File: config.mk
export PLATFORM = asap7
export DESIGN_NAME = floating_point_divider
export DESIGN_NICKNAME = d
export VERILOG_FILES = /design/src/rtl/fp_pkg.sv /design/src/rtl/fp_div_mantissa_core.sv /design/src/rtl/floating_point_divider.sv
export SDC_FILE = /design/constraint.sdc
export NUM_CORES = 1
export LEC_CHECK = 0
export ABC_AREA = 1
export BUFFER_PORTS_ARGS = -buffer_cell BUFx4_ASAP7_75t_R
export CAP_MARGIN = 20
export CORE_ASPECT_RATIO = 1.5
export CORE_MARGIN = 1
export CORE_UTILIZATION = 25
export CORNER = BC
export CTS_BUF_LIST = BUFx4_ASAP7_75t_R
export DETAILED_ROUTE_END_ITERATION = 6
export GPL_ROUTABILITY_DRIVEN = 1
export SLEW_MARGIN = 0
export SYNTH_ARGS = -nofsm -noshare
export SYNTH_HDL_FRONTEND = slang
export SYNTH_SLANG_ARGS = --single-unit
File: constraint.sdc
# times in ps, capacitances in fF
create_clock -name clk -period 244 [get_ports clk]
set_input_delay 12.2 -clock clk [delete_from_list [all_inputs] [get_ports clk]]
set_output_delay 12.2 -clock clk [all_outputs]
set_load 1 [all_outputs]
File: src/rtl/fp_pkg.sv
// Shared FP16 definitions for the half-precision multiplier and divider datapath units.
package fp_pkg;

  localparam int          FP16_EXP_WIDTH  = 5;
  localparam int          FP16_MANT_WIDTH = 10;
  localparam int          FP16_BIAS       = 15;
  localparam logic [15:0] FP16_QNAN       = 16'h7E00;
  localparam logic [15:0] FP16_INF        = 16'h7C00;

  typedef struct packed {
    logic       sign;
    logic [4:0] exp;
    logic [9:0] frac;
  } fp16_t;

  typedef enum logic [1:0] {FP_ZERO, FP_NORM, FP_INF, FP_NAN} fp_class_e;

  typedef enum logic [1:0] {IDLE, DIVIDE, NORM, PACK} div_state_e;

  // Subnormals classify as zero: the FP16 units flush them on input.
  function automatic fp_class_e fp_classify(input fp16_t x);
    if (x.exp == '0) return FP_ZERO;
    if (x.exp == '1) return (x.frac == '0) ? FP_INF : FP_NAN;
    return FP_NORM;
  endfunction

endpackage

File: src/rtl/fp_div_mantissa_core.sv
// Iterative restoring mantissa divider: one quotient bit per clock after start.
module fp_div_mantissa_core
  import fp_pkg::*;
#(
  parameter int MANT_WIDTH = FP16_MANT_WIDTH,
  parameter int QBITS      = MANT_WIDTH + 3
) (
  input  logic                  clk,
  input  logic                  reset,
  input  logic                  start,
  input  logic [MANT_WIDTH:0]   dividend,
  input  logic [MANT_WIDTH:0]   divisor,
  output logic                  busy,
  output logic                  done,
  output logic [QBITS-1:0]      quotient,
  output logic                  sticky
);

  localparam int RW = MANT_WIDTH + 2;
  localparam int CW = $clog2(QBITS);

  logic [RW-1:0]    rem, div, rem_next;
  logic [QBITS-1:0] quo;
  logic [CW-1:0]    cnt;
  logic             ge;

  // The partial remainder stays below 2*divisor, so RW bits never overflow.
  always_comb begin
    ge       = (rem >= div);
    rem_next = ge ? ((rem - div) << 1) : (rem << 1);
  end

  always_ff @(posedge clk) begin
    if (reset) begin
      rem  <= '0;
      div  <= '0;
      quo  <= '0;
      cnt  <= '0;
      busy <= 1'b0;
    end else if (start) begin
      rem  <= {1'b0, dividend};
      div  <= {1'b0, divisor};
      quo  <= '0;
      cnt  <= '0;
      busy <= 1'b1;
    end else if (busy) begin
      rem <= rem_next;
      quo <= {quo[QBITS-2:0], ge};
      cnt <= cnt + 1'b1;
      if (cnt == CW'(QBITS - 1)) busy <= 1'b0;
    end
  end

  assign done     = busy && (cnt == CW'(QBITS - 1));
  assign quotient = quo;
  assign sticky   = (rem != '0);

endmodule

File: src/rtl/floating_point_divider.sv
// Fixed-latency FP16 divider (result = a / b). Define FP_DIV_ROUND_NEAREST_EN for
// round-to-nearest-even; otherwise the quotient is truncated toward zero.
module floating_point_divider
  import fp_pkg::*;
#(
  parameter int DATA_WIDTH = 16,
  parameter int EXP_WIDTH  = FP16_EXP_WIDTH,
  parameter int MANT_WIDTH = FP16_MANT_WIDTH,
  parameter int QBITS      = MANT_WIDTH + 3
) (
  input  logic                  clk,
  input  logic                  reset,
  input  logic                  en,
  input  logic [DATA_WIDTH-1:0] a,
  input  logic [DATA_WIDTH-1:0] b,
  output logic [DATA_WIDTH-1:0] result,
  output logic                  ready
);

  localparam int EW2 = EXP_WIDTH + 2;

  fp16_t                  a_f, b_f;
  div_state_e             state, next_state;
  logic                   sign_p0;
  logic signed [EW2-1:0]  exp_p0, exp_p1, exp_fin;
  fp_class_e              cls_a, cls_b;
  logic [MANT_WIDTH:0]    mant_p1;
  logic                   guard_p1, sticky_p1;
  logic                   start, core_busy, core_done, core_sticky;
  logic [QBITS-1:0]       quo;
  logic [MANT_WIDTH+1:0]  rounded;
  logic                   carry;
  logic [MANT_WIDTH-1:0]  frac_fin;
  logic [DATA_WIDTH-1:0]  packed_w;

  function automatic logic [MANT_WIDTH+1:0] round_mant(input logic [MANT_WIDTH:0] mant,
                                                       input logic guard,
                                                       input logic sticky);
`ifdef FP_DIV_ROUND_NEAREST_EN
    return {1'b0, mant} + (MANT_WIDTH+2)'(guard & (sticky | mant[0]));
`else
    logic unused_round;
    unused_round = guard | sticky;
    return {1'b0, mant};
`endif
  endfunction

  assign a_f   = a;
  assign b_f   = b;
  assign start = (state == IDLE) && en;

  fp_div_mantissa_core #(
    .MANT_WIDTH (MANT_WIDTH),
    .QBITS      (QBITS)
  ) u_core (
    .clk      (clk),
    .reset    (reset),
    .start    (start),
    .dividend ({1'b1, a_f.frac}),
    .divisor  ({1'b1, b_f.frac}),
    .busy     (core_busy),
    .done     (core_done),
    .quotient (quo),
    .sticky   (core_sticky)
  );

  always_ff @(posedge clk) begin
    if (reset) state <= IDLE;
    else       state <= next_state;
  end

  always_comb begin
    next_state = state;
    case (state)
      IDLE:    if (en) next_state = DIVIDE;
      DIVIDE:  if (core_done || !core_busy) next_state = NORM;
      NORM:    next_state = PACK;
      PACK:    next_state = IDLE;
      default: next_state = IDLE;
    endcase
  end

  // Stage p0: operand capture; p1: normalised mantissa with guard and sticky.
  always_ff @(posedge clk) begin
    if (reset) begin
      sign_p0   <= 1'b0;
      exp_p0    <= '0;
      cls_a     <= FP_ZERO;
      cls_b     <= FP_ZERO;
      exp_p1    <= '0;
      mant_p1   <= '0;
      guard_p1  <= 1'b0;
      sticky_p1 <= 1'b0;
      result    <= '0;
      ready     <= 1'b0;
    end else begin
      ready <= 1'b0;
      case (state)
        IDLE: if (en) begin
          sign_p0 <= a_f.sign ^ b_f.sign;
          exp_p0  <= $signed(EW2'(a_f.exp)) - $signed(EW2'(b_f.exp)) + $signed(EW2'(FP16_BIAS));
          cls_a   <= fp_classify(a_f);
          cls_b   <= fp_classify(b_f);
        end
        NORM: begin
          if (!quo[QBITS-1]) begin
            mant_p1   <= quo[QBITS-2:1];
            guard_p1  <= quo[0];
            sticky_p1 <= core_sticky;
            exp_p1    <= exp_p0 - $signed(EW2'(1));
          end else begin
            mant_p1   <= quo[QBITS-1:2];
            guard_p1  <= quo[1];
            sticky_p1 <= core_sticky | quo[0];
            exp_p1    <= exp_p0;
          end
        end
        PACK: begin
          result <= packed_w;
          ready  <= 1'b1;
        end
        default: ;
      endcase
    end
  end

  // Specials override the arithmetic path so every class takes the same latency.
  always_comb begin
    rounded  = round_mant(mant_p1, guard_p1, sticky_p1);
    carry    = rounded[MANT_WIDTH+1];
    frac_fin = carry ? rounded[MANT_WIDTH:1] : rounded[MANT_WIDTH-1:0];
    exp_fin  = exp_p1 + (carry ? $signed(EW2'(1)) : $signed(EW2'(0)));
    packed_w = {sign_p0, exp_fin[EXP_WIDTH-1:0], frac_fin};
    if (exp_fin >= $signed(EW2'((1 << EXP_WIDTH) - 1)))
      packed_w = {sign_p0, FP16_INF[DATA_WIDTH-2:0]};
    else if (exp_fin <= $signed(EW2'(0)))
      packed_w = {sign_p0, {(DATA_WIDTH-1){1'b0}}};
    if (cls_a == FP_NAN || cls_b == FP_NAN ||
        (cls_a == FP_ZERO && cls_b == FP_ZERO) ||
        (cls_a == FP_INF && cls_b == FP_INF))
      packed_w = FP16_QNAN;
    else if (cls_b == FP_ZERO || cls_a == FP_INF)
      packed_w = {sign_p0, FP16_INF[DATA_WIDTH-2:0]};
    else if (cls_a == FP_ZERO || cls_b == FP_INF)
      packed_w = {sign_p0, {(DATA_WIDTH-1){1'b0}}};
  end

endmodule

File: asap7_excerpts/config.mk
# From asap7/config.mk (excerpt)
# The design's config.mk overrides what is set with ?=.
export DONT_USE_CELLS          = *x1p*_ASAP7* *xp*_ASAP7*
export DONT_USE_CELLS          += SDF* ICG*
export IO_PLACER_H             ?= M4
export IO_PLACER_V             ?= M5
export PLACE_DENSITY ?= 0.60
export MIN_ROUTING_LAYER       ?= M2
export MIN_CLK_ROUTING_LAYER   ?= M4
export MAX_ROUTING_LAYER       ?= M7
File: asap7_excerpts/tech.lef
# From asap7/lef/asap7_tech_1x_201209.lef (excerpt)
LAYER M1
  TYPE ROUTING ;
  DIRECTION VERTICAL ;
  PITCH 0.036 ;
  WIDTH 0.018 ;
END M1
LAYER M2
  TYPE ROUTING ;
  DIRECTION HORIZONTAL ;
  WIDTH 0.018 ;
  PITCH 0.045 0.036 ;
END M2
LAYER M3
  TYPE ROUTING ;
  DIRECTION VERTICAL ;
  PITCH 0.036 ;
  WIDTH 0.018 ;
END M3
LAYER M4
  TYPE ROUTING ;
  DIRECTION HORIZONTAL ;
  PITCH 0.048 ;
  WIDTH 0.024 ;
END M4
LAYER M5
  TYPE ROUTING ;
  DIRECTION VERTICAL ;
  PITCH 0.048 ;
  WIDTH 0.024 ;
END M5
LAYER M6
  TYPE ROUTING ;
  DIRECTION HORIZONTAL ;
  PITCH 0.064 ;
  WIDTH 0.032 ;
END M6
LAYER M7
  TYPE ROUTING ;
  DIRECTION VERTICAL ;
  PITCH 0.064 ;
  WIDTH 0.032 ;
  TYPE ROUTING ;
  DIRECTION VERTICAL ;
END M7
# From asap7/lef/asap7sc7p5t_28_R_1x_220121a.lef (excerpt)
SITE asap7sc7p5t
  CLASS CORE ;
  SIZE 0.054 BY 0.270 ;
END asap7sc7p5t
File: asap7_excerpts/setRC.tcl
# From asap7/setRC.tcl (excerpt)
# Resistance in kohm and capacitance in fF, per um of wire. Final timing uses extracted values instead.
set_layer_rc -layer M2 -resistance 4.62311E-02 -capacitance 1.84542E-01
set_layer_rc -layer M3 -resistance 3.63251E-02 -capacitance 1.53955E-01
set_layer_rc -layer M4 -resistance 2.03083E-02 -capacitance 1.89434E-01
set_layer_rc -layer M5 -resistance 1.93005E-02 -capacitance 1.71593E-01
set_layer_rc -layer M6 -resistance 1.18619E-02 -capacitance 1.76146E-01
set_layer_rc -layer M7 -resistance 1.25311E-02 -capacitance 1.47030E-01
set_wire_rc -signal -resistance 3.23151E-02 -capacitance 1.73323E-01
set_wire_rc -clock -resistance 5.13971E-02 -capacitance 1.44549E-01
File: asap7_excerpts/cells.lib
/* Parts of the Liberty data used for synthesis and timing (excerpt, values as in the source).
   Cells: for some kinds of gate, the type with the most instances after synthesis of the first run.
   Some cells of the worst setup path after synthesis of the first run are included. Some of that
   path's arcs have their delay table, with only the index points near the path's slews and loads.
   The other tables are samples, cut to their first index points. Units and nominal conditions, the
   same in each file, are given once. Everything else is left out. */
/* asap7/lib/NLDM/asap7sc7p5t_AO_RVT_FF_nldm_211120.lib.gz */
library (asap7sc7p5t_AO_RVT_FF_nldm_211120) {
  delay_model : table_lookup;
  capacitive_load_unit (1,ff);
  leakage_power_unit : "1pW";
  time_unit : "1ps";
  voltage_unit : "1V";
  nom_temperature : 0;
  nom_voltage : 0.77;
  operating_conditions (PVT_0P77V_0C) {
    process : 1;
    temperature : 0;
    voltage : 0.77;
  }
  lu_table_template (delay_template_7x7_x1) {
    variable_1 : input_net_transition;
    variable_2 : total_output_net_capacitance;
  }
  cell (AOI21x1_ASAP7_75t_R) {
    area : 0.11664;
    pin (Y) {
      direction : output;
      function : "(!A1 * !B) + (!A2 * !B)";
      max_capacitance : 23.04;
      timing () {
        related_pin : "A1";
        timing_sense : negative_unate;
        timing_type : combinational;
        cell_rise (delay_template_7x7_x1) {
          index_1 ("5, 10, 20");
          index_2 ("0.36, 0.72");
          values ( \
            "5.96814, 7.00437", \
            "6.90835, 8.06032", \
            "8.19471, 9.52115" \
          );
        }
      }
    }
    pin (A1) {
      direction : input;
      capacitance : 1.23979;
      rise_capacitance : 1.22328;
      fall_capacitance : 1.23979;
    }
    pin (A2) {
      direction : input;
      capacitance : 1.08977;
      rise_capacitance : 1.08884;
      fall_capacitance : 1.08977;
    }
    pin (B) {
      direction : input;
      capacitance : 1.24162;
      rise_capacitance : 1.24162;
      fall_capacitance : 1.23913;
    }
  }
}
/* asap7/lib/NLDM/asap7sc7p5t_INVBUF_RVT_FF_nldm_220122.lib.gz */
library (asap7sc7p5t_INVBUF_RVT_FF_nldm_211120) {
  cell (INVx1_ASAP7_75t_R) {
    area : 0.04374;
    leakage_power () {
      value : 32.6162;
    }
    pin (Y) {
      direction : output;
      function : "!A";
      max_capacitance : 46.08;
    }
    pin (A) {
      direction : input;
      capacitance : 0.683716;
      rise_capacitance : 0.683678;
      fall_capacitance : 0.683716;
    }
  }
}
/* asap7/lib/NLDM/asap7sc7p5t_OA_RVT_FF_nldm_211120.lib.gz */
library (asap7sc7p5t_OA_RVT_FF_nldm_211120) {
  lu_table_template (delay_template_7x7_x1) {
    variable_1 : input_net_transition;
    variable_2 : total_output_net_capacitance;
  }
  cell (OA21x2_ASAP7_75t_R) {
    area : 0.10206;
    pin (Y) {
      direction : output;
      function : "(A1 * B) + (A2 * B)";
      max_capacitance : 92.16;
      timing () {
        related_pin : "A1";
        timing_sense : positive_unate;
        timing_type : combinational;
        cell_fall (delay_template_7x7_x1) {
          index_1 ("5, 10");
          index_2 ("1.44, 2.88");
          values ( \
            "16.9888, 19.4744", \
            "18.0556, 20.5361" \
          );
        }
      }
    }
    pin (A1) {
      direction : input;
      capacitance : 0.618357;
      rise_capacitance : 0.61012;
      fall_capacitance : 0.618357;
    }
    pin (A2) {
      direction : input;
      capacitance : 0.64849;
      rise_capacitance : 0.64849;
      fall_capacitance : 0.648421;
    }
    pin (B) {
      direction : input;
      capacitance : 0.636321;
      rise_capacitance : 0.636321;
      fall_capacitance : 0.629252;
    }
  }
}
/* asap7/lib/NLDM/asap7sc7p5t_SIMPLE_RVT_FF_nldm_211120.lib.gz */
library (asap7sc7p5t_SIMPLE_RVT_FF_nldm_250407) {
  lu_table_template (delay_template_7x7) {
    variable_1 : input_net_transition;
    variable_2 : total_output_net_capacitance;
  }
  power_lut_template (power_template_7x7) {
    variable_1 : input_transition_time;
    variable_2 : total_output_net_capacitance;
  }
  cell (NOR2x1_ASAP7_75t_R) {
    area : 0.08748;
    cell_leakage_power : 45.8729;
    leakage_power () {
      value : 45.8729;
    }
    pin (Y) {
      direction : output;
      function : "(!A * !B)";
      max_capacitance : 46.08;
      timing () {
        related_pin : "A";
        timing_sense : negative_unate;
        timing_type : combinational;
        cell_fall (delay_template_7x7) {
          index_1 ("10, 20");
          index_2 ("0.72, 1.44");
          values ( \
            "8.47459, 10.2766", \
            "10.7685, 13.0528" \
          );
        }
      }
      internal_power () {
        related_pin : "B";
        rise_power (power_template_7x7) {
          index_1 ("5, 10, 20");
          index_2 ("0.72, 1.44, 2.88");
          values ( \
            "0.582777, 0.596245, 0.607077", \
            "0.567803, 0.578972, 0.593691", \
            "0.565157, 0.570824, 0.580211" \
          );
        }
      }
    }
    pin (A) {
      direction : input;
      capacitance : 1.08944;
      rise_capacitance : 1.05275;
      fall_capacitance : 1.08944;
    }
    pin (B) {
      direction : input;
      capacitance : 1.10419;
      rise_capacitance : 1.10419;
      fall_capacitance : 1.10223;
    }
  }
}
/* asap7/lib/NLDM/asap7sc7p5t_SEQ_RVT_FF_nldm_220123.lib */
library (asap7sc7p5t_SEQ_RVT_FF_nldm_220123) {
  lu_table_template (delay_template_7x7) {
    variable_1 : input_net_transition;
    variable_2 : total_output_net_capacitance;
  }
  power_lut_template (passive_power_template_7x1) {
    variable_1 : input_transition_time;
  }
  cell (DFFHQNx1_ASAP7_75t_R) {
    area : 0.2916;
    leakage_power () {
      value : 150.698;
    }
    pin (QN) {
      direction : output;
      function : "IQN";
      max_capacitance : 46.08;
      timing () {
        related_pin : "CLK";
        timing_sense : non_unate;
        timing_type : rising_edge;
        cell_rise (delay_template_7x7) {
          index_1 ("5, 10, 20");
          index_2 ("0.72, 1.44, 2.88");
          values ( \
            "33.7549, 37.0862, 42.5329", \
            "35.3278, 38.6193, 44.0722", \
            "37.8917, 41.225, 46.6707" \
          );
        }
      }
    }
    pin (CLK) {
      direction : input;
      capacitance : 0.52201;
      rise_capacitance : 0.517449;
      fall_capacitance : 0.52201;
      internal_power () {
        when : "(!D * !QN)";
        fall_power (passive_power_template_7x1) {
          index_1 ("5, 10");
          values ( \
            "0.729938, 0.724046" \
          );
        }
      }
    }
    pin (D) {
      direction : input;
      capacitance : 0.62135;
      rise_capacitance : 0.62135;
      fall_capacitance : 0.619256;
    }
    ff (IQN,IQNN) {
      clocked_on : "CLK";
      next_state : "!D";
    }
  }
}
== The excerpt's cells in the synthesized netlist of the first run ==
{| class="wikitable"
|+ Instances and area
! library cell !! number !! area of all instances (sq um)
|-
| INVx1 || 95 || 4.155
|-
| DFFHQNx1 || 89 || 25.952
|-
| NOR2x1 || 63 || 5.511
|-
| OA21x2 || 34 || 3.470
|-
| AOI21x1 || 32 || 3.732
|-
| types not in the excerpt (36) || 270 || 30.982
|-
| all cells || 583 || 73.804
|}

== Cell delays on the worst setup path before layout of the first run ==
No wires, ideal clock.

* Kind: reg-to-reg
* Clock arrival at the launching flip-flop: 0.0 ps

{| class="wikitable"
|+ Arcs
! library cell !! pins !! transitions !! input slew (ps) !! fanout !! load capacitance (fF) !! arc delay (ps)
|-
| DFFHQNx1 || CLK->QN || rise->rise || 0.0 || 2 || 1.76 || 36.8
|-
| INVx1 || A->Y || rise->fall || 19.3 || 3 || 2.75 || 13.8
|-
| NOR2x1 || B->Y || fall->rise || 17.5 || 3 || 3.78 || 17.9
|-
| FAx1 || CI->CON || rise->fall || 26.8 || 1 || 0.68 || 16.5
|-
| INVx1 || A->Y || fall->rise || 21.6 || 2 || 2.13 || 14.1
|-
| NOR2x1 || A->Y || rise->fall || 17.9 || 1 || 1.08 || 11.4
|-
| OAI21x1 || A2->Y || fall->rise || 12.3 || 4 || 5.58 || 21.9
|-
| NOR3x2 || A->Y || rise->fall || 37.8 || 2 || 2.84 || 15.7
|-
| NOR2x2 || B->Y || fall->rise || 17.5 || 2 || 3.93 || 13.0
|-
| BUFx12f || A->Y || rise->rise || 17.4 || 10 || 12.75 || 17.3
|-
| INVx4 || A->Y || rise->fall || 11.3 || 3 || 2.62 || 5.7
|-
| OA21x2 || A1->Y || fall->fall || 6.3 || 1 || 1.24 || 16.9
|-
| AOI21x1 || A1->Y || fall->rise || 8.2 || 1 || 0.62 || 7.4
|}

* Arrival time: 208.3 ps
* Data required time: 228.6 ps
* Slack: 20.4 ps

==> results of run 1 <==
cells in the mapped netlist (all sizes together):
cell / count / area (µm²)
XNOR2: 9 / 1.46
OAI21: 33 / 3.85
AOI22: 9 / 1.31
XOR2: 18 / 2.90
AND3: 21 / 1.84
AO21: 21 / 1.84
OA21: 34 / 3.47
AOI21: 32 / 3.73
INV: 104 / 4.72
NAND3: 2 / 0.321
BUF: 27 / 2.25
AND2: 16 / 1.63
OR2: 1 / 0.0875
NOR2: 67 / 6.09
MAJ: 1 / 0.131
OR5: 4 / 0.467
AO22: 14 / 1.84
AOI221: 7 / 1.43
AO32: 15 / 1.75
DFFHQN: 89 / 26.0
AND5: 2 / 0.233
OR4: 1 / 0.102
OR3: 1 / 0.0875
NOR3: 3 / 0.612
AND4: 3 / 0.306
NAND2: 31 / 2.89
OA211: 13 / 1.52
AOI211: 1 / 0.175
FA: 4 / 0.816
power groups by stage:
stage / Sequential [µW] / Clock, µW / Combinational [µW]
global placement: 668 / 0 / 597
floorplan: 663 / 0 / 535
detailed placement: 668 / 0 / 599
finish: 646 / 309 / 614
global route: 648 / 332 / 646
CTS: 646 / 318 / 618
repair_timing:
item	CTS	global route
endpoints found under the setup margin	0	4
hold buffers	50	2
setup buffers	0	2
hold endpoints to repair	27	2
final cells by class:
type / count / share of cell area [%]
timing repair buffer: 122 / 12.2
clock inverter: 5 / 0.446
inverter: 104 / 5.36
tap: 154 / 5.09
multi-input combinational: 363 / 46.4
clock buffer: 10 / 1.16
sequential: 89 / 29.4
worst max-delay path by stage:
| stage | start | end | slack (ps) | cells after the start |
|---|---|---|---|---|
| 2_1_floorplan | u_core.rem[0] | u_core.rem[11] | 20 | 12 |
| 3_3_place_gp | b[10] | exp_p0[6] | 9 | 14 |
| 3_5_place_dp | b[10] | exp_p0[6] | 3 | 14 |
| 4_1_cts | u_core.rem[0] | u_core.rem[5] | 13 | 12 |
| 5_1_grt | u_core.rem[0] | u_core.rem[7] | 2 | 12 |
| 6_report | u_core.rem[0] | u_core.rem[9] | 15 | 12 |
metrics by stage:
stage | total power (µW) | cells
finish | 1570 | 847
global route | 1630 | 847
CTS | 1580 | 843
detailed placement | 1270 | 778
global placement | 1270 | 778
floorplan | 1200 | 583
routing by layer:
metal | share of wire (%) | vias up
M1 | - | 2133
M2 | 38 | 2668
M3 | 55 | 131
M4 | 4.2 | 36
M5 | 2.4 | 0
M6 | 0 | 0
M7 | 0 | -
sequential cells by signal, indices dropped and copies added (netlist names), 4 cells and up:
| register | flops |
|---|---|
| exp_p1 | 7 |
| u_core.quotient | 13 |
| u_core.div | 11 |
| mant_p1 | 10 |
| exp_p0 | 7 |
| result | 16 |
| u_core.rem | 12 |
| u_core.cnt | 4 |
kinds of logic after synthesis:
logic type / Yosys count / synth area share (%)
AO/OA/AOI/OAI: 179 / 28.3
AND/OR/NAND/NOR: 152 / 19.9
buffers and inverters: 131 / 9.44
flip-flops: 89 / 35.2
XOR/XNOR: 27 / 5.91
adder cells (fa/ha/maj): 5 / 1.28
worst max-delay path, stage by stage, from the launching register on:
cell and delay (ps):
DFFHQNx1 42, INVx1 16, NOR2x1 17, FAx1 19, INVx1 14, NOR2x1 11, OAI21x1 14, NOR3x2 13
NOR2x2 10, BUFx6f 19, AOI21x1 14, OAI21x1 11, AOI21x1 9
==> flow_summary.json, run 1 <==
{
  "outcome": "finished clean",
  "insertedDiodeCount": 0,
  "dp_slack_ps": 3.06,
  "grt-busiest-layer": "M3",
  "clk_latency_ps": 50,
  "routed_wl_um": 1430,
  "worst_pin_slew_ps": 99.0,
  "power_switching_uw": 573,
  "setup_ws_ps": 15.4,
  "worstReg2RegEnd": "u_core.rem[9]",
  "tns_ps": 0,
  "wl_m4_um": 60,
  "slew_viol_final": 0,
  "use_m2_pct": 9.89,
  "yosysSeqAreaShare_pct": 35.2,
  "routedWlPerCell_um": 1.69,
  "fin_nets": 728,
  "netlist-cell-type-count": 41,
  "htree_num_levels": 3,
  "rrSetupSlack_ps": 15,
  "worstHoldEndpoint": "u_core.div[7]",
  "setup_viol": 0,
  "viasPerCell": 5.87,
  "layout_common_cells": "95 x INVx1, 89 x DFFHQNx1, 63 x NOR2x1",
  "min_path_cells": 4,
  "worstPathMaxFanout": 14,
  "numCtsBuffers": 9,
  "p_leak_uw": 0.0530,
  "cts_buffer_depth": 2,
  "multi_input_area_um2": 40.9,
  "skew_ps": 3.81,
  "first_pass_iters": 3,
  "antenna_left": 0,
  "vias": 4968,
  "drc": 0,
  "place_area_um2": 82.8,
  "end_kind": "flop",
  "wl_m2_um": 543,
  "floorplan.die_area_um2": 369,
  "r2r_start": "u_core.rem[0]",
  "grt_setup_unrepaired": "no",
  "grt_use_m4_pct": 1.22,
  "hpwl_um": 1120,
  "max-cap-violations": 0,
  "syn_area_per_cell_um2": 0.127,
  "synth-seq-cells": 89,
  "finalInstanceArea_um2": 88.2,
  "p_clk_share_pct": 19.7,
  "grt_first_pass_wirelength_um": 2350,
  "hold_slack_ps": 3.82,
  "synth_area_um2": 73.8,
  "row_count": 77,
  "register_area_um2": 26.0,
  "syn_nets": 622,
  "initial_core_util_pct": 25.4,
  "hold_class": "in -> reg",
  "first_iter_violations": 99,
  "cts.sink_count": 89,
  "tritoncts": "done",
  "power.share.sequential_pct": 41.2,
  "worstPathRequired_ps": 280,
  "reg2reg_depth": 12,
  "final_util_pct": 30.3,
  "wl_m3_um": 791,
  "fmax_mhz": 4380,
  "die_y_um": 23.0,
  "buffer_ports.inserted": 51,
  "grt-ovfl-total": 0,
  "crit_arrival_ps": 265,
  "core_um2": 291,
  "grtUsagem3_pct": 11.2,
  "yosysWarnings": 1,
  "worstSetupPathType": "reg -> reg",
  "place_congestion": 0.538,
  "slew_headroom_pct": 69.1,
  "area_growth_pct": 19.5,
  "cts-root-buf": "BUFx4",
  "clk_pin_slew_worst_paths_ps": 20,
  "p_int_uw": 996,
  "irDropWorstVdd_mv": 4.48,
  "combPwrFrac_pct": 39.1,
  "layout-drive-gt1-share_pct": 35.2,
  "track_usage_pct": 4.91,
  "nFillCells": 1366,
  "cp-start-kind": "flop",
  "syn_inst": 583,
  "grt_pass1_vias": 4995,
  "grt_max_degree": 30,
  "ctsResizeCount": 0,
  "min_from": "b[7]",
  "layout_commonest_cell": "INVx1",
  "powerDensity_nw_per_um2": 17800,
  "netSwitchingFraction_pct": 36.5,
  "final_hold_viol_count": 0,
  "layout_min_cycle_time_ps": 229,
  "die_w_um": 16.0,
  "min_period_over_period_pct": 93.7,
  "ios": 52
}
(Power assumes the default switching activity.)
==> run 2, diff against run 1 <==
--- a/config.mk
+++ b/config.mk
@@ -8,6 +8,8 @@
 export ABC_AREA = 1
 export BUFFER_PORTS_ARGS = -buffer_cell BUFx4_ASAP7_75t_R
 export CAP_MARGIN = 20
+export CELL_PAD_IN_SITES_DETAIL_PLACEMENT = 0
+export CELL_PAD_IN_SITES_GLOBAL_PLACEMENT = 1
 export CORE_ASPECT_RATIO = 1.5
 export CORE_MARGIN = 1
 export CORE_UTILIZATION = 25
@@ -15,6 +17,7 @@
 export CTS_BUF_LIST = BUFx4_ASAP7_75t_R
 export DETAILED_ROUTE_END_ITERATION = 6
 export GPL_ROUTABILITY_DRIVEN = 1
+export PLACE_DENSITY_LB_ADDON = 0.1
 export SLEW_MARGIN = 0
 export SYNTH_ARGS = -nofsm -noshare
 export SYNTH_HDL_FRONTEND = slang
==> flow_summary.json, run 2 (synthesis results as in run 1) <==
{
  "outcome": "finished clean",
  "place_area_um2": 82.8,
  "tritoncts": "done",
  "core_um2": 291,
  "grt_first_pass_wirelength_um": 2530,
  "floorplan.die_area_um2": 369,
  "end_kind": "flop",
  "max-cap-violations": 0,
  "drc": 0,
  "tns_ps": 0,
  "ctsResizeCount": 0,
  "htree_num_levels": 3,
  "layout-drive-gt1-share_pct": 35.8,
  "slew_viol_final": 0,
  "buffer_ports.inserted": 51,
  "grt_setup_unrepaired": "no",
  "area_growth_pct": 20.4,
  "setup_viol": 0,
  "layout_commonest_cell": "INVx1",
  "initial_core_util_pct": 25.4,
  "irDropWorstVdd_mv": 3.10,
  "cts-root-buf": "BUFx4",
  "cts.sink_count": 89,
  "clk_pin_slew_worst_paths_ps": 21,
  "worstSetupPathType": "reg -> reg",
  "grt_max_degree": 30,
  "cpMaxStageDelayCell": "DFFHQNx1",
  "track_usage_pct": 5.43,
  "worstPathMaxFanout": 17,
  "place_congestion": 0.529,
  "first_pass_iters": 3,
  "skew_ps": 3.74,
  "layout_min_cycle_time_ps": 232,
  "min_period_over_period_pct": 95.1,
  "slew_headroom_pct": 69.2,
  "layout_common_cells": "95 x INVx1, 89 x DFFHQNx1, 63 x NOR2x1",
  "die_w_um": 16.0,
  "routed_wl_um": 1590,
  "numCtsBuffers": 9,
  "first_iter_violations": 84,
  "powerDensity_nw_per_um2": 17800,
  "routedWlPerCell_um": 1.86,
  "dp_slack_ps": 2.52,
  "clk_latency_ps": 50,
  "final_hold_viol_count": 0,
  "top_register": "result",
  "power.total_uw": 1580,
  "grt_pass1_vias": 5145,
  "worstPathRequired_ps": 283,
  "crit_chain": "INVx1 -> NOR2x1 -> FAx1 -> INVx1 -> NOR2x1 -> OAI21x1 -> NOR3x2 -> NOR2x2 -> BUFx6f -> AOI21x1 -> OAI21x1 -> AOI21x1",
  "hpwl_um": 1250,
  "grt-ovfl-total": 0,
  "die_y_um": 23.0,
  "viasPerCell": 5.94,
  "row_count": 77,
  "largest_register_ffs": 16,
  "vias": 5070,
  "worst_pin_slew_ps": 98.5,
  "setup_ws_ps": 11.9,
  "fmax_mhz": 4310,
  "cts_buffer_depth": 2,
  "slowest_delay_ps": 42,
  "hold_class": "in -> reg",
  "finalInstanceArea_um2": 88.9,
  "antenna_left": 0,
  "ios": 52,
  "crit_arrival_ps": 271,
  "fin_nets": 734,
  "cp-start-kind": "flop",
  "dp.cells": 777,
  "fin_cells": 853,
  "p_leak_uw": 0.0533,
  "insertedDiodeCount": 0
}
[run 2: area by class of cell]
cell class | instances | area (µm²)
Clock buffer | 9 | 0.919
Clock inverter | 6 | 0.729
Fill cell | 1427 | 202
Inverter | 104 | 4.72
Multi-Input combinational cell | 363 | 40.9
Sequential cell | 89 | 26.0
Tap cell | 154 | 4.49
Timing Repair Buffer | 128 | 11.2
[run 2: timing repair]
action	CTS	global route
setup buffers	0	1
hold buffers	60	0
endpoints found under the hold margin	34	0
endpoints found under the setup margin	0	4
[run 2: per-stage QoR]
| stage | util [%] | hold WS [ps] |
|---|---|---|
| finish | 30.6 | 3.31 |
| global route | 30.6 | 0.489 |
| CTS | 30.5 | 0.486 |
| detailed placement | 28.5 | 33.3 |
| global placement | 28.5 | 33.0 |
| floorplan | - | 14.5 |
[run 2: layer usage]
layer | vias up | global-route usage, % | wire length (µm)
M7 | - | 0 | 0
M6 | 0 | 0 | 0
M5 | 0 | 1.54 | 33
M4 | 25 | 1.49 | 61
M3 | 120 | 12.8 | 902
M2 | 2779 | 10.2 | 593
M1 | 2146 | - | -
[run 2: worst paths after layout]
check / startpoint / to / slack [ps] / cells past startpoint
setup / recovery: u_core.rem[0] / u_core.rem[9] / 12 / 12
hold reg to reg: result[13] / result[13] / 43 / 1
setup reg to reg: u_core.rem[0] / u_core.rem[9] / 12 / 12
hold / removal: b[1] / u_core.div[1] / 3 / 4
[run 2: power breakdown]
| part | internal [µW] | switching (µW) |
|---|---|---|
| combinational | 279 | 341 |
| clock | 105 | 209 |
| sequential | 608 | 40.1 |
[run 2: critical path, delay by kind of cell, from the launching register on]
kind / cells / cell delay [ps]
AO/OA/AOI/OAI: 4 / 50
AND/OR/NAND/NOR: 4 / 49
adder cells (fa/ha/maj): 1 / 18
buffers and inverters: 3 / 50
flip-flops: 1 / 42
==> run 3, diff against run 2 <==
--- a/config.mk
+++ b/config.mk
@@ -8,8 +8,8 @@
 export ABC_AREA = 1
 export BUFFER_PORTS_ARGS = -buffer_cell BUFx4_ASAP7_75t_R
 export CAP_MARGIN = 20
-export CELL_PAD_IN_SITES_DETAIL_PLACEMENT = 0
-export CELL_PAD_IN_SITES_GLOBAL_PLACEMENT = 1
+export CELL_PAD_IN_SITES_DETAIL_PLACEMENT = 1
+export CELL_PAD_IN_SITES_GLOBAL_PLACEMENT = 2
 export CORE_ASPECT_RATIO = 1.5
 export CORE_MARGIN = 1
 export CORE_UTILIZATION = 25
==> constraint.sdc (replaced) <==
# times in ps, capacitances in fF
create_clock -name clk -period 200 [get_ports clk]
set_input_delay 10 -clock clk [delete_from_list [all_inputs] [get_ports clk]]
set_output_delay 10 -clock clk [all_outputs]
set_load 1 [all_outputs]
==> flow_summary.json, run 3 (synthesis results as in run 1) <==
{
  "first_iter_violations": 73,
  "worstPathMaxFanout": 3,
  "die_y_um": 23.0,
  "fin_nets": 805,
  "worst_pin_slew_ps": 75.6,
  "row_count": 77,
  "powerDensity_nw_per_um2": 22100,
  "max-cap-violations": 0,
  "crit_arrival_ps": 253,
  "die_w_um": 16.0,
  "irDropWorstVdd_mv": 4.01,
  "p_leak_uw": 0.0604,
  "crit_chain": "INVx2 -> NOR2x2 -> FAx1 -> INVx1 -> NOR2x1 -> OAI21x1 -> BUFx3 -> INVx1 -> AO21x1 -> XNOR2x2 -> OAI21x1 -> AOI21x1",
  "wl_m2_um": 642,
  "grt-ovfl-total": 0,
  "top_register": "result",
  "viasPerCell": 5.81,
  "layout_min_cycle_time_ps": 213,
  "routed_wl_um": 1750,
  "grt_max_degree": 30,
  "setup_viol": 11,
  "insertedDiodeCount": 0,
  "cts_buffer_depth": 2,
  "wl_m4_um": 48,
  "p_int_uw": 1350,
  "min_period_over_period_pct": 107,
  "min_from": "a[8]",
  "netSwitchingFraction_pct": 36.6,
  "grt_setup_unrepaired": "yes",
  "tns_ps": -130,
  "track_usage_pct": 6.11,
  "worstSetupPathType": "reg -> reg",
  "layout_commonest_cell": "INVx1",
  "r2r_start": "u_core.rem[0]",
  "fmax_mhz": 4680,
  "critPathLaunch": "u_core.rem[0]",
  "slew_headroom_pct": 76.4,
  "floorplan.die_area_um2": 369,
  "largest_register_ffs": 16,
  "power.total_uw": 2120,
  "combPwrFrac_pct": 43.4,
  "final_hold_viol_count": 0,
  "dp.cells": 833,
  "power_switching_uw": 777,
  "antenna_left": 0,
  "failed_checks": "negative setup slack",
  "end_kind": "flop",
  "routedWlPerCell_um": 1.89,
  "initial_core_util_pct": 25.4,
  "setup_ws_ps": -13.5,
  "finalInstanceArea_um2": 95.9,
  "slew_viol_final": 0,
  "grt_first_pass_wirelength_um": 2830,
  "area_growth_pct": 30.0,
  "layout_common_cells": "92 x INVx1, 89 x DFFHQNx1, 73 x BUFx3",
  "power.share.sequential_pct": 36.9,
  "first_pass_iters": 3,
  "slowest_delay_ps": 44,
  "cts-root-buf": "BUFx4",
  "cpMaxStageDelayCell": "DFFHQNx1",
  "fin_cells": 925,
  "wl_m3_um": 1020,
  "clk_latency_ps": 51,
  "p_clk_share_pct": 19.8,
  "grt_pass1_vias": 5728,
  "skew_ps": 3.68,
  "tritoncts": "done",
  "vias": 5373,
  "htree_num_levels": 3,
  "cp-start-kind": "flop",
  "buffer_ports.inserted": 51,
  "place_congestion": 0.526,
  "worstPathRequired_ps": 239,
  "ios": 52,
  "core_um2": 291,
  "place_area_um2": 88.1,
  "hold_slack_ps": 3.02,
  "hold_class": "in -> reg",
  "clk_pin_slew_worst_paths_ps": 23,
  "numCtsBuffers": 9,
  "nFillCells": 1697,
  "layout-drive-gt1-share_pct": 42.4,
  "cts.sink_count": 89,
  "outcome": "finished with violations",
  "hpwl_um": 1390,
  "drc": 0
}
-- run 3: path summary, 6_finish.rpt --
path         depth (start not counted)  slack, ps       endpoint
max                                 12        -13  u_core.rem[7]
max reg2reg                         12        -13  u_core.rem[7]
min                                  5          3  u_core.rem[8]
min reg2reg                          1         43     result[10]
-- run 3: layout make-up --
cell class,instances,area [µm²],share of cell area [%]
Clock inverter,6,1.04,1.08
Timing Repair Buffer,199,17.6,18.3
Clock buffer,10,1.02,1.06
Tap cell,154,4.49,4.68
Multi-Input combinational cell,363,41.0,42.7
Sequential cell,89,26.0,27.1
Inverter,104,4.87,5.08
-- run 3: power by group through the flow --
stage	Clock, µW	Sequential [µW]	Combinational, µW
after detailed placement	0	811	853
after global placement	0	811	849
after floorplan	0	810	655
after CTS	433	784	921
final	420	783	921
after global routing	454	787	969
-- run 3: critical path, delay by kind of cell, from the launching register on --
| family | cells | cell delay [ps] |
|---|---|---|
| compound gates | 4 | 52 |
| xor+xnor | 1 | 22 |
| fa+ha+maj | 1 | 14 |
| buf+inv | 4 | 49 |
| flops | 1 | 44 |
| simple gates | 2 | 20 |
-- run 3: what timing repair did --
item / in CTS / in global routing
pin swaps: 11 / 3
setup endpoints to repair: 11 / 12
setup buffers: 5 / 2
hold buffers: 68 / 0
resized for setup: 3 / 1
hold endpoints to repair: 34 / 0
gates cloned: 1 / 0
-- run 3: per-layer routing --
layer	track usage, %	vias up	share of wire (%)
M1	-	2288	-
M2	11.3	2951	37
M3	14.9	101	58
M4	1.35	33	2.7
M5	1.68	0	2.1
M6	0	0	0
M7	0	-	0
-- run 3: stage by stage --
stage,setup slack [ps],utilization (%)
5_1_grt,-28.1,33.0
6_report,-13.5,33.0
4_1_cts,-15.8,32.9
3_3_place_gp,-28.8,30.3
3_5_place_dp,-38.1,30.3
2_1_floorplan,-18.4,-
